## src/rtl/mips_multicycle_control.sv

```systemverilog
// Multicycle MIPS main controller: Moore-decoded datapath controls plus a retired-instruction counter.
// Optional macro ILLEGAL_TRAP_EN: illegal opcode/funct parks in a sticky TRAP state instead of refetching.
module mips_multicycle_control #(
   parameter int CNT_W = 32
) (
   input  logic             clock,
   input  logic             reset,
   input  logic [5:0]       opcode,
   input  logic [5:0]       funct,
   input  logic             zero,
   input  logic             mem_ready,
   output logic [3:0]       ALUCon,
   output logic             ALUSrcA,
   output logic [1:0]       ALUSrcB,
   output logic [1:0]       PCSource,
   output logic             PCWrite,
   output logic             PCWriteCond,
   output logic             IorD,
   output logic             MemRead,
   output logic             MemWrite,
   output logic             IRWrite,
   output logic             RegDst,
   output logic             MemtoReg,
   output logic             RegWrite,
   output logic [3:0]       state,
   output logic [CNT_W-1:0] retire_count,
   output logic             illegal_op
);

   typedef enum logic [3:0] {
      FETCH  = 4'd0,  DECODE = 4'd1,  MEMADR = 4'd2,  MEMRD  = 4'd3,
      MEMWB  = 4'd4,  MEMWR  = 4'd5,  EXEC   = 4'd6,  ALUWB  = 4'd7,
      BRANCH = 4'd8,  JUMP   = 4'd9,  ADDIEX = 4'd10, ADDIWB = 4'd11,
      TRAP   = 4'd12
   } state_t;

   localparam logic [5:0] OP_R    = 6'b000000;
   localparam logic [5:0] OP_LW   = 6'b100011;
   localparam logic [5:0] OP_SW   = 6'b101011;
   localparam logic [5:0] OP_BEQ  = 6'b000100;
   localparam logic [5:0] OP_J    = 6'b000010;
   localparam logic [5:0] OP_ADDI = 6'b001000;

`ifdef ILLEGAL_TRAP_EN
   localparam state_t ILLEGAL_NEXT = TRAP;
`else
   localparam state_t ILLEGAL_NEXT = FETCH;
`endif

   state_t     cur, nxt;
   logic       retire;
   logic       funct_ok;
   logic [3:0] funct_alu;

   // The branch decision is taken in the datapath from PCWriteCond and zero.
   logic unused_zero;
   assign unused_zero = zero;

   assign state = cur;

   always_comb begin
      // NOTE: every signal gets a default before the case so no path leaves it unassigned (no latch).
      funct_ok  = 1'b1;
      funct_alu = 4'b0010;
      case (funct)
         6'b100000: funct_alu = 4'b0010;
         6'b100010: funct_alu = 4'b0110;
         6'b100100: funct_alu = 4'b0000;
         6'b100101: funct_alu = 4'b0001;
         6'b101010: funct_alu = 4'b0111;
         6'b100111: funct_alu = 4'b1100;
         default:   funct_ok  = 1'b0;
      endcase
   end

   always_comb begin
      nxt    = FETCH;
      retire = 1'b0;
      case (cur)
         FETCH:  nxt = mem_ready ? DECODE : FETCH;
         DECODE: begin
            case (opcode)
               OP_R:         nxt = EXEC;
               OP_LW, OP_SW: nxt = MEMADR;
               OP_BEQ:       nxt = BRANCH;
               OP_J:         nxt = JUMP;
               OP_ADDI:      nxt = ADDIEX;
               default:      nxt = ILLEGAL_NEXT;
            endcase
         end
         MEMADR: nxt = (opcode == OP_LW) ? MEMRD : MEMWR;
         MEMRD:  nxt = mem_ready ? MEMWB : MEMRD;
         MEMWR: begin
            nxt    = mem_ready ? FETCH : MEMWR;
            retire = mem_ready;
         end
         EXEC:   nxt = funct_ok ? ALUWB : ILLEGAL_NEXT;
         ADDIEX: nxt = ADDIWB;
         MEMWB, ALUWB, BRANCH, JUMP, ADDIWB: retire = 1'b1;
`ifdef ILLEGAL_TRAP_EN
         TRAP:   nxt = TRAP;
`endif
         default: nxt = FETCH;
      endcase
   end

   // Moore control decode; only IRWrite/PCWrite in FETCH follow mem_ready.
   always_comb begin
      ALUCon      = 4'b0010;
      ALUSrcA     = 1'b0;
      ALUSrcB     = 2'b00;
      PCSource    = 2'b00;
      PCWrite     = 1'b0;
      PCWriteCond = 1'b0;
      IorD        = 1'b0;
      MemRead     = 1'b0;
      MemWrite    = 1'b0;
      IRWrite     = 1'b0;
      RegDst      = 1'b0;
      MemtoReg    = 1'b0;
      RegWrite    = 1'b0;
      case (cur)
         FETCH: begin
            MemRead = 1'b1;
            ALUSrcB = 2'b01;
            IRWrite = mem_ready;
            PCWrite = mem_ready;
         end
         DECODE: ALUSrcB = 2'b11;
         MEMADR, ADDIEX: begin
            ALUSrcA = 1'b1;
            ALUSrcB = 2'b10;
         end
         MEMRD: begin
            MemRead = 1'b1;
            IorD    = 1'b1;
         end
         MEMWB: begin
            RegWrite = 1'b1;
            MemtoReg = 1'b1;
         end
         MEMWR: begin
            MemWrite = 1'b1;
            IorD     = 1'b1;
         end
         EXEC: begin
            ALUSrcA = 1'b1;
            ALUCon  = funct_alu;
         end
         ALUWB: begin
            RegWrite = 1'b1;
            RegDst   = 1'b1;
         end
         BRANCH: begin
            ALUSrcA     = 1'b1;
            ALUCon      = 4'b0110;
            PCWriteCond = 1'b1;
            PCSource    = 2'b01;
         end
         JUMP: begin
            PCWrite  = 1'b1;
            PCSource = 2'b10;
         end
         ADDIWB: RegWrite = 1'b1;
         default: ;
      endcase
      if (reset) begin
         PCWrite     = 1'b0;
         PCWriteCond = 1'b0;
         MemRead     = 1'b0;
         MemWrite    = 1'b0;
         IRWrite     = 1'b0;
         RegWrite    = 1'b0;
      end
   end

   // NOTE: state registers use non-blocking assignments so every flop samples pre-edge values.
   always_ff @(posedge clock) begin
      if (reset) begin
         cur          <= FETCH;
         retire_count <= '0;
      end else begin
         cur <= nxt;
         if (retire) retire_count <= retire_count + CNT_W'(1);
      end
   end

`ifdef ILLEGAL_TRAP_EN
   logic illegal_q;
   always_ff @(posedge clock) begin
      if (reset)             illegal_q <= 1'b0;
      else if (nxt == TRAP)  illegal_q <= 1'b1;
   end
   assign illegal_op = illegal_q;
`else
   assign illegal_op = 1'b0;
`endif

endmodule
```

## config.mk

```make
export PLATFORM = asap7
export DESIGN_NAME = mips_multicycle_control
export DESIGN_NICKNAME = d
export VERILOG_FILES = /design/src/rtl/mips_multicycle_control.sv
export SDC_FILE = /design/constraint.sdc
export NUM_CORES = 1
export LEC_CHECK = 0
export BUFFER_PORTS_ARGS = -buffer_cell BUFx2_ASAP7_75t_R
export CAP_MARGIN = 0
export CORE_ASPECT_RATIO = 1.25
export CORE_MARGIN = 1
export CORE_UTILIZATION = 55
export CORNER = TC
export CTS_CLUSTER_DIAMETER = 25
export DETAILED_ROUTE_END_ITERATION = 6
export PLACE_DENSITY_LB_ADDON = 0.05
export SLEW_MARGIN = 25
export SYNTH_ARGS = -nofsm -noshare
export SYNTH_HDL_FRONTEND = slang
export SYNTH_SLANG_ARGS = --single-unit
```

## constraint.sdc

```tcl
# times in ps, capacitances in fF
create_clock -name clock -period 369 [get_ports clock]
set_input_delay 36.9 -clock clock [delete_from_list [all_inputs] [get_ports clock]]
set_output_delay 36.9 -clock clock [all_outputs]
set_load 3 [all_outputs]
```

==> flow_summary_export.csv, run 1 <==
group,metric,value,unit
outcome,run_status,"finished clean",
pwr,p_seq_frac,0.525,
clocking,cts_max_path_buffers,2,
die,coreArea,68.9,µm²
placement,place.gp.congestion,0.571,
sta,fin_crit_sh,0.965,
critical_path,slowest_delay,66,ps
detailed_routing,via_per_inst,7.09,
critical_path,rrSetupSlack,43,ps
sta,min_period,356,ps
detailed_routing,drtPass1Iterations,4,
detailed_routing,drc,0,
placement,dpl.cell_count,471,
pwr,p_comb_frac,0.101,
critical_path,crit_required,332,ps
sta,rsz0062_at_grt,"false",
synth,avgSynthCellArea,0.114,µm²
sta,finalSetupViolCount,0,
worst_hold_path,hold_class,"input pin to flip-flop",
synth,ys_ff_latch,36,
critical_path,cp-start-kind,"flip-flop",
critical_path,worst-path-buf-inv,2,
synth,syn_nets,360,
die,core.rowCount,34,
die,ioPinCount,71,
pwr,power.internal,166,µW
sta,finalHoldViolCount,0,
final_layout,antennaDiodeCount,0,
clocking,clock-root-buffer,"BUFx2",
grt,gr-total-overflow,0,
pwr,switchingPower,53.6,µW
pwr,clkPwrFrac,0.374,
critical_path,critical-path-top-delay-family,"simple AND/OR/NAND/NOR gates",
clocking,cts_buffers,5,
synth,yosysWarningCount,1,
pwr,p_sw_frac,0.245,
sta,fin_skew,5.44,ps
synth,synth_top_area_share,0.268,
die,die_x,9.55,µm
critical_path,cp-end-kind,"output pin",
grt,grt_pass1_wl,1430,µm
sta,hold_ws,8.18,ps
critical_path,crit_slowest_cell,"DFFHQNx1",
critical_path,reg2reg_to,"retire_count[16]$_SDFFE_PP0P_",
detailed_routing,drtAntennaViolNets,0,
critical_path,crit_start,"state[2]$_SDFF_PP0_",
die,die_area,109,µm²
pwr,p_leak,0.0446,µW
sta,tns,0,ps
final_layout,stdcell_count,479,
synth,netlist_top_cells_area,"DFFHQNx1 (27%), AND3x1 (8.3%), OR4x1 (8.1%)",
critical_path,worstSetupPathType,"flip-flop to output pin",
synth,synth.distinct_cells,36,
clocking,cts.sinks,36,
synth,syn_inst,344,
critical_path,worstPathCellList,"BUFx6f -> NOR2x1 -> AND3x1 -> AND3x1 -> AND3x1 -> AND3x1 -> BUFx2",
critical_path,arrival,319,ps
synth,ys_seq_area_frac,0.268,
critical_path,crit_cells,7,
synth,synth_area,39.2,µm²
clocking,clk_pin_slew,37,ps
placement,io_buffers,68,
clocking,cts_setup_buffers,0,
detailed_routing,m2_length,285,µm
detailed_routing,wirelength,883,µm
die,fp.dieH,11.4,µm
clocking,htreeDepth,2,
detailed_routing,route.m3.wl,476,µm
pwr,p_per_area,4720,nW/µm²
sta,max_slew.worst_pin.slew,102,ps
critical_path,cp_common_cell,"AND3x1",
final_layout,area_growth,18.4,%
grt,grt_pass1_vias,3268,
run,cap_violations,0,
grt,grt_use_total,0.0989,
clocking,hold_buffers,0,
detailed_routing,wl_per_cell,1.84,µm
critical_path,r2r_cells,6,
sta,max-slew-margin-rel,0.680,
clocking,insertion_delay,54,ps
critical_path,cp-endpoint,"ALUCon[3]",
final_layout,fin_util,0.674,
detailed_routing,drtIter0Drc,59,
synth,synth_largest_area_cell,"DFFHQNx1",
die,start_util,0.569,
final_layout,drive_gt1_frac,0.355,
critical_path,r2r_start,"retire_count[13]$_SDFFE_PP0P_",
final_layout,layout.nets,426,
placement,dp_hpwl,670,µm
clocking,cts_tree,"done",
sta,max_freq,2810,MHz
detailed_routing,m4_length,85,µm
grt,grt_max_degree,18,
detailed_routing,vias,3394,
critical_path,crit_fanout,14,
sta,drv_slew,0,
pwr,ir_drop,0.00156,V
## cells in the mapped netlist, drive strengths merged
| cell | instances |
|---|---|
| TIELO | 1 |
| OR5 | 10 |
| AO21 | 12 |
| NOR3 | 4 |
| DFFHQN | 36 |
| AOI21 | 1 |
| NAND2 | 14 |
| AND3 | 37 |
| AO22 | 1 |
| AND5 | 4 |
| OA31 | 2 |
| OR2 | 7 |
| AND4 | 9 |
| AO31 | 7 |
| INV | 52 |
| NOR2 | 19 |
| AOI221 | 1 |
| AOI22 | 1 |
| OAI21 | 10 |
| AND2 | 10 |
| OA211 | 3 |
| OR4 | 34 |
| BUF | 23 |
| OR3 | 24 |
| XOR2 | 1 |
| XNOR2 | 4 |
| OA21 | 13 |
| AO32 | 4 |
## power by group through the flow
stage          sequential [µW]  combinational (µW)  clock (µW)
2_1_floorplan              120                14.7           0
3_3_place_gp               120                22.0           0
3_5_place_dp               120                22.1           0
4_1_cts                    115                22.1        82.4
5_1_grt                    115                23.1        85.6
6_report                   115                22.2        82.0
## sequential cells by signal, summed over array words and instances (netlist names)
signal        flops
state             4
retire_count     32
## kinds of logic (layout without fill, tap and decap cells)
kind of cell	count (synthesis)	after routing	synth area share
other	1	1	0.00112
XOR/XNOR	5	5	0.0204
AND/OR/NAND/NOR	172	172	0.422
AO/OA/AOI/OAI	55	55	0.180
buffers and inverters	75	142	0.109
flip-flops	36	36	0.268
## through the flow
step	area (µm²)	total power [µW]	worst slack (ps)
5_1_grt	46.4	224	0.0203
4_1_cts	46.4	220	6.38
2_1_floorplan	39.2	135	45.7
6_report	46.4	219	13.0
3_5_place_dp	45.5	142	46.2
3_3_place_gp	45.5	142	46.8
## layout make-up
class	count	area, µm²
clock buffers	8	0.889
fillers	417	22.5
inverters	52	2.32
multi-input cells	232	24.4
flip-flops and latches	36	10.5
well taps	68	1.98
tie cells	1	0.0437
repair buffers	82	6.30
## tightest hold or removal path, delay by kind of cell
kind / cells / cell delay [ps]
buf+inv: 1 / 17
simple gates: 1 / 19
compound gates: 1 / 8
## repair_timing
item | 4_1_cts | 5_1_grt
endpoints found under the setup margin | 0 | 1
gates resized for setup | 0 | 2
endpoints found under the hold margin | 0 | 0
## per-layer routing
metal / part of all wire / global-route usage
M7: 0 / 0
M6: 0 / 0
M5: 0.040 / 0.0378
M4: 0.096 / 0.0371
M3: 0.54 / 0.223
M2: 0.32 / 0.178
## worst min path at each step
stage                                 startpoint                             to  slack (ps)  cells after the start
CTS                                        reset  retire_count[16]$_SDFFE_PP0P_           7                      3
floorplan           retire_count[3]$_SDFFE_PP0P_   retire_count[3]$_SDFFE_PP0P_          67                      2
global placement    retire_count[3]$_SDFFE_PP0P_   retire_count[3]$_SDFFE_PP0P_          70                      2
detailed placement                         reset  retire_count[16]$_SDFFE_PP0P_          73                      3
finish                                     reset  retire_count[16]$_SDFFE_PP0P_           8                      3
global route                               reset  retire_count[16]$_SDFFE_PP0P_           6                      3
## cell usage in the layout (no fill, tap or decap), drive strengths merged, types with 7 or more instances in the layout
cell	instances
OA21	13
OR5	10
AND3	37
AO31	7
AO21	12
INV	52
AND4	9
OR3	24
BUF	90
OR2	7
NOR2	19
AND2	10
NAND2	14
OAI21	10
DFFHQN	36
OR4	34
Note: power is estimated with default switching activity, not from simulation.
==> run 2: changes to the inputs <==
--- a/config.mk
+++ b/config.mk
@@ -9,5 +9,7 @@
 export CAP_MARGIN = 0
+export CELL_PAD_IN_SITES_DETAIL_PLACEMENT = 1
+export CELL_PAD_IN_SITES_GLOBAL_PLACEMENT = 1
 export CORE_ASPECT_RATIO = 1.25
 export CORE_MARGIN = 1
-export CORE_UTILIZATION = 55
+export CORE_UTILIZATION = 42
 export CORNER = TC
@@ -15,2 +17,3 @@
 export DETAILED_ROUTE_END_ITERATION = 6
+export HOLD_SLACK_MARGIN = 2.0
 export PLACE_DENSITY_LB_ADDON = 0.05
==> constraint.sdc (replaced) <==
# times in ps, capacitances in fF
create_clock -name clock -period 369 [get_ports clock]
set_input_delay 18.45 -clock clock [delete_from_list [all_inputs] [get_ports clock]]
set_output_delay 18.45 -clock clock [all_outputs]
set_load 3 [all_outputs]
==> flow_summary_export.csv, run 2 (synthesis results as in run 1) <==
group,metric,value,unit
outcome,run_status,"finished clean",
final_layout,layout.nets,424,
sta,fin_crit_sh,0.929,
critical_path,cp-end-kind,"output pin",
detailed_routing,wirelength,952,µm
pwr,p_per_area,4720,nW/µm²
clocking,cts_max_path_buffers,2,
critical_path,arrival,324,ps
grt,top_usage_layer,"M3",
final_layout,fillers,717,
detailed_routing,via_per_inst,6.93,
final_layout,antennaDiodeCount,0,
worst_hold_path,holdPathEnd,"retire_count[6]$_SDFFE_PP0P_",
final_layout,final_common_cell,"BUFx2",
grt,gr-total-overflow,0,
grt,grt_pass1_vias,3429,
clocking,clk_pin_slew,37,ps
detailed_routing,drtIter0Drc,68,
critical_path,cp_common_cell,"AND3x1",
die,start_util,0.434,
worst_hold_path,hold_class,"input pin to flip-flop",
grt,grt_pass1_wl,1580,µm
grt,grt_use_m2,0.174,
die,fp.dieH,12.8,µm
sta,rsz0062_at_grt,"false",
sta,tns,0,ps
clocking,cts_setup_buffers,0,
sta,min_period,343,ps
grt,gr-usage-m4,0.0322,
worst_hold_path,min_from,"reset",
detailed_routing,vias,3373,
clocking,cts.sinks,36,
clocking,htreeDepth,2,
final_layout,mostFrequentLayoutCells,"BUFx2 (73), INVx1 (49), AND3x1 (37)",
die,die_x,10.6,µm
detailed_routing,drtPass1Iterations,4,
critical_path,cp-start-kind,"flip-flop",
critical_path,r2r_cells,6,
clocking,cts_resized,0,
grt,use_m3,0.194,
sta,postLayoutSetupSlackWorst,26.4,ps
clocking,hold_buffers,0,
final_layout,largest_reg_flops,32,
die,core.rowCount,39,
sta,max_freq,2920,MHz
detailed_routing,drtAntennaViolNets,0,
critical_path,crit_slowest_cell,"DFFHQNx1",
sta,fin_skew,6.61,ps
die,ioPinCount,71,
detailed_routing,drc,0,
pwr,p_leak,0.0440,µW
placement,place.gp.congestion,0.584,
critical_path,worstPathCellList,"BUFx3 -> NOR2x1 -> AND3x1 -> AND3x1 -> AND3x1 -> AND3x1 -> BUFx2",
critical_path,slowest_delay,63,ps
clocking,cts_tree,"done",
die,die_area,136,µm²
critical_path,r2r_start,"retire_count[0]$_SDFFE_PP0P_",
placement,dpl_cell_area,45.5,µm²
critical_path,crit_required,351,ps
detailed_routing,wl_per_cell,1.95,µm
placement,io_buffers,68,
sta,finalHoldViolCount,0,
grt,grt_max_degree,20,
placement,dp_hpwl,730,µm
placement,pre_cts_ws,35.7,ps
run,cap_violations,0,
clocking,clock-root-buffer,"BUFx2",
critical_path,crit_fanout,14,
clocking,insertion_delay,57,ps
grt,grt_use_total,0.0884,
sta,finalSetupViolCount,0,
clocking,cts_buffers,5,
critical_path,worstSetupPathType,"flip-flop to output pin",
sta,drv_slew,0,
critical_path,reg2reg_to,"retire_count[16]$_SDFFE_PP0P_",
pwr,ir_drop,0.00204,V
final_layout,drive_gt1_frac,0.352,
final_layout,area_growth,18.3,%
final_layout,largest-register,"retire_count",
sta,max-slew-margin-rel,0.568,
worst_hold_path,hold_depth,2,
critical_path,rrSetupSlack,32,ps
final_layout,stdcell_area,46.4,µm²
die,coreArea,90.4,µm²
sta,max_slew.worst_pin.slew,138,ps
[run 2: changes by cell type in the layout (fill, tap and decap cells not counted)]
cell,delta
BUFx4f,-1
BUFx6f,-2
INVx5,+1
[run 2: where the power goes]
part / internal, µW / leakage [µW] / switching [µW]
sequential: 115 / 0.00788 / 0.219
combinational: 9.12 / 0.0350 / 12.8
clock: 38.1 / 0.00108 / 44.1
[run 2: cell type report]
| type | instances | area (µm²) | share of cell area |
|---|---|---|---|
| Tie cell | 1 | 0.0437 | 0.000943 |
| Inverter | 52 | 2.32 | 0.0500 |
| Sequential cell | 36 | 10.5 | 0.226 |
| Tap cell | 78 | 2.27 | 0.0490 |
| Clock buffer | 7 | 0.773 | 0.0167 |
| Clock inverter | 1 | 0.102 | 0.00220 |
| Timing Repair Buffer | 80 | 6.01 | 0.129 |
| Multi-Input combinational cell | 232 | 24.4 | 0.526 |
[run 2: worst max-delay path by stage]
stage | start | endpoint
6_report | state[2]$_SDFF_PP0_ | ALUCon[3]
5_1_grt | state[2]$_SDFF_PP0_ | ALUCon[3]
4_1_cts | state[2]$_SDFF_PP0_ | ALUCon[3]
3_5_place_dp | retire_count[0]$_SDFFE_PP0P_ | retire_count[16]$_SDFFE_PP0P_
3_3_place_gp | retire_count[0]$_SDFFE_PP0P_ | retire_count[16]$_SDFFE_PP0P_
2_1_floorplan | retire_count[0]$_SDFFE_PP0P_ | retire_count[26]$_SDFFE_PP0P_
[run 2: critical path: cells and delay by family, from the launching register on]
| kind | cells | cell delay [ps] |
|---|---|---|
| buffers and inverters | 2 | 59 |
| AND/OR/NAND/NOR | 5 | 145 |
| flip-flops | 1 | 63 |
[run 2: layer usage]
metal	wire (µm)	vias to the layer above
M6	0	0
M3	501	164
M4	74	44
M1	-	1354
M5	34	0
M7	0	-
M2	341	1811
[run 2: through the flow]
stage / cells / utilization / power (µW) / hold WS [ps]
finish: 487 / 0.513 / 219 / 6.15
global route: 487 / 0.513 / 224 / 9.10
CTS: 487 / 0.513 / 220 / 7.41
detailed placement: 479 / 0.504 / 142 / 70.9
global placement: 479 / 0.504 / 142 / 70.7
floorplan: 344 / - / 135 / 50.0
==> run 3: changes to the inputs <==
- GPL_TIMING_DRIVEN: not set -> 0
==> flow_summary_export.csv, run 3 (synthesis results as in run 1) <==
group,metric,value,unit
detailed_routing,m4_length,81,µm
detailed_routing,m2_length,362,µm
outcome,run_status,"finished clean",
detailed_routing,wirelength,1020,µm
critical_path,cp-start-kind,"flip-flop",
pwr,power.internal,165,µW
die,die_area,136,µm²
clocking,clock-root-buffer,"BUFx2",
pwr,p_sw_frac,0.246,
pwr,p_seq_frac,0.525,
detailed_routing,drtAntennaViolNets,0,
placement,pre_cts_ws,28.7,ps
sta,rsz0062_at_grt,"false",
run,cap_violations,0,
die,fp.dieH,12.8,µm
clocking,cts_tree,"done",
sta,max-slew-margin-rel,0.784,
final_layout,final_common_cell,"BUFx2",
final_layout,area_growth,20.7,%
die,core.rowCount,39,
clocking,cts_setup_buffers,0,
clocking,clk_pin_slew,36,ps
final_layout,drive_gt1_frac,0.369,
clocking,cts_resized,0,
critical_path,worstSetupPathType,"flip-flop to flip-flop",
critical_path,arrival,388,ps
clocking,cts_buffers,5,
die,ioPinCount,71,
die,start_util,0.434,
detailed_routing,drc,0,
pwr,p_leak,0.0457,µW
clocking,htreeDepth,2,
sta,finalSetupViolCount,0,
detailed_routing,via_per_inst,6.84,
grt,grt_max_degree,12,
detailed_routing,drtIter0Drc,45,
grt,gr-total-overflow,0,
sta,fin_skew,5.34,ps
pwr,p_per_area,4640,nW/µm²
grt,grt_use_total,0.0935,
sta,fin_crit_sh,0.937,
placement,place.gp.congestion,0.586,
clocking,cts_max_path_buffers,2,
pwr,p_comb_frac,0.102,
grt,grt_pass1_vias,3382,
sta,drv_slew,0,
sta,finalHoldViolCount,0,
pwr,clkPwrFrac,0.373,
worst_hold_path,hold_depth,4,
pwr,switchingPower,54.1,µW
detailed_routing,route.m3.wl,537,µm
sta,hold_ws,10.9,ps
sta,min_period,346,ps
critical_path,r2r_cells,7,
pwr,ir_drop,0.00189,V
clocking,cts.sinks,36,
pwr,p_total,220,µW
final_layout,fin_util,0.524,
sta,max_freq,2890,MHz
sta,postLayoutSetupSlackWorst,23.2,ps
final_layout,antennaDiodeCount,0,
detailed_routing,vias,3404,
worst_hold_path,hold_class,"input pin to flip-flop",
final_layout,mostFrequentLayoutCells,"BUFx2 (92), INVx1 (49), AND3x1 (37)",
final_layout,largest-register,"retire_count",
final_layout,layout.nets,435,
critical_path,cp-end-kind,"flip-flop",
sta,tns,0,ps
clocking,insertion_delay,55,ps
critical_path,crit_required,411,ps
sta,max_slew.worst_pin.slew,69.0,ps
final_layout,largest_reg_flops,32,
die,die_x,10.6,µm
die,coreArea,90.4,µm²
grt,grt_pass1_wl,1630,µm
placement,dp_hpwl,792,µm
critical_path,crit_fanout,10,
detailed_routing,drtPass1Iterations,3,
detailed_routing,wl_per_cell,2.04,µm
placement,io_buffers,67,
==> run 3: path summary, 6_finish.rpt <==
path,startpoint,slack (ps),to
worst min-delay path,reset,11,retire_count[18]$_SDFFE_PP0P_
worst max register to register,retire_count[0]$_SDFFE_PP0P_,23,retire_count[26]$_SDFFE_PP0P_
worst min register to register,retire_count[3]$_SDFFE_PP0P_,68,retire_count[3]$_SDFFE_PP0P_
worst max-delay path,retire_count[0]$_SDFFE_PP0P_,23,retire_count[26]$_SDFFE_PP0P_
==> run 3: power groups by stage <==
stage / Combinational (µW) / Sequential, µW / Clock [µW]
3_3_place_gp: 22.0 / 120 / 0
3_5_place_dp: 22.3 / 120 / 0
5_1_grt: 23.6 / 115 / 86.6
2_1_floorplan: 14.7 / 120 / 0
6_report: 22.4 / 115 / 81.9
4_1_cts: 22.5 / 115 / 82.8
==> run 3: layout make-up <==
class,instances,area (µm²)
well taps,78,2.27
flip-flops and latches,36,10.5
inverters,52,2.32
tie cells,1,0.0437
clock buffers,8,0.889
fillers,716,43.1
plain buffers,23,1.97
repair buffers,68,4.96
multi-input cells,232,24.4
==> run 3: per-stage QoR <==
| step | cell area (µm²) | cells |
|---|---|---|
| after floorplan | 39.2 | 344 |
| after global placement | 46.4 | 489 |
| after detailed placement | 46.4 | 489 |
| after CTS | 47.3 | 498 |
| after global routing | 47.3 | 498 |
| final | 47.3 | 498 |
==> run 3: routing by layer <==
layer,up-vias,part of all wire,global-route usage
M1,1376,-,-
M2,1793,0.36,0.188
M3,189,0.53,0.205
M4,46,0.080,0.0310
M5,0,0.034,0.0273
M6,0,0,0
M7,-,0,0
==> run 3: timing repair <==
item	CTS	global route
hold buffers	1	0
setup endpoints to repair	0	0
hold endpoints to repair	7	0
==> run 3: worst max-delay path, cell delays in order, from the launching register on <==
cell and delay [ps]:
DFFHQNx1 73, OR4x2 60, OR5x1 48, OR4x1 43, BUFx6f 24, BUFx12f 22
OR4x1 45, NAND2x2 13
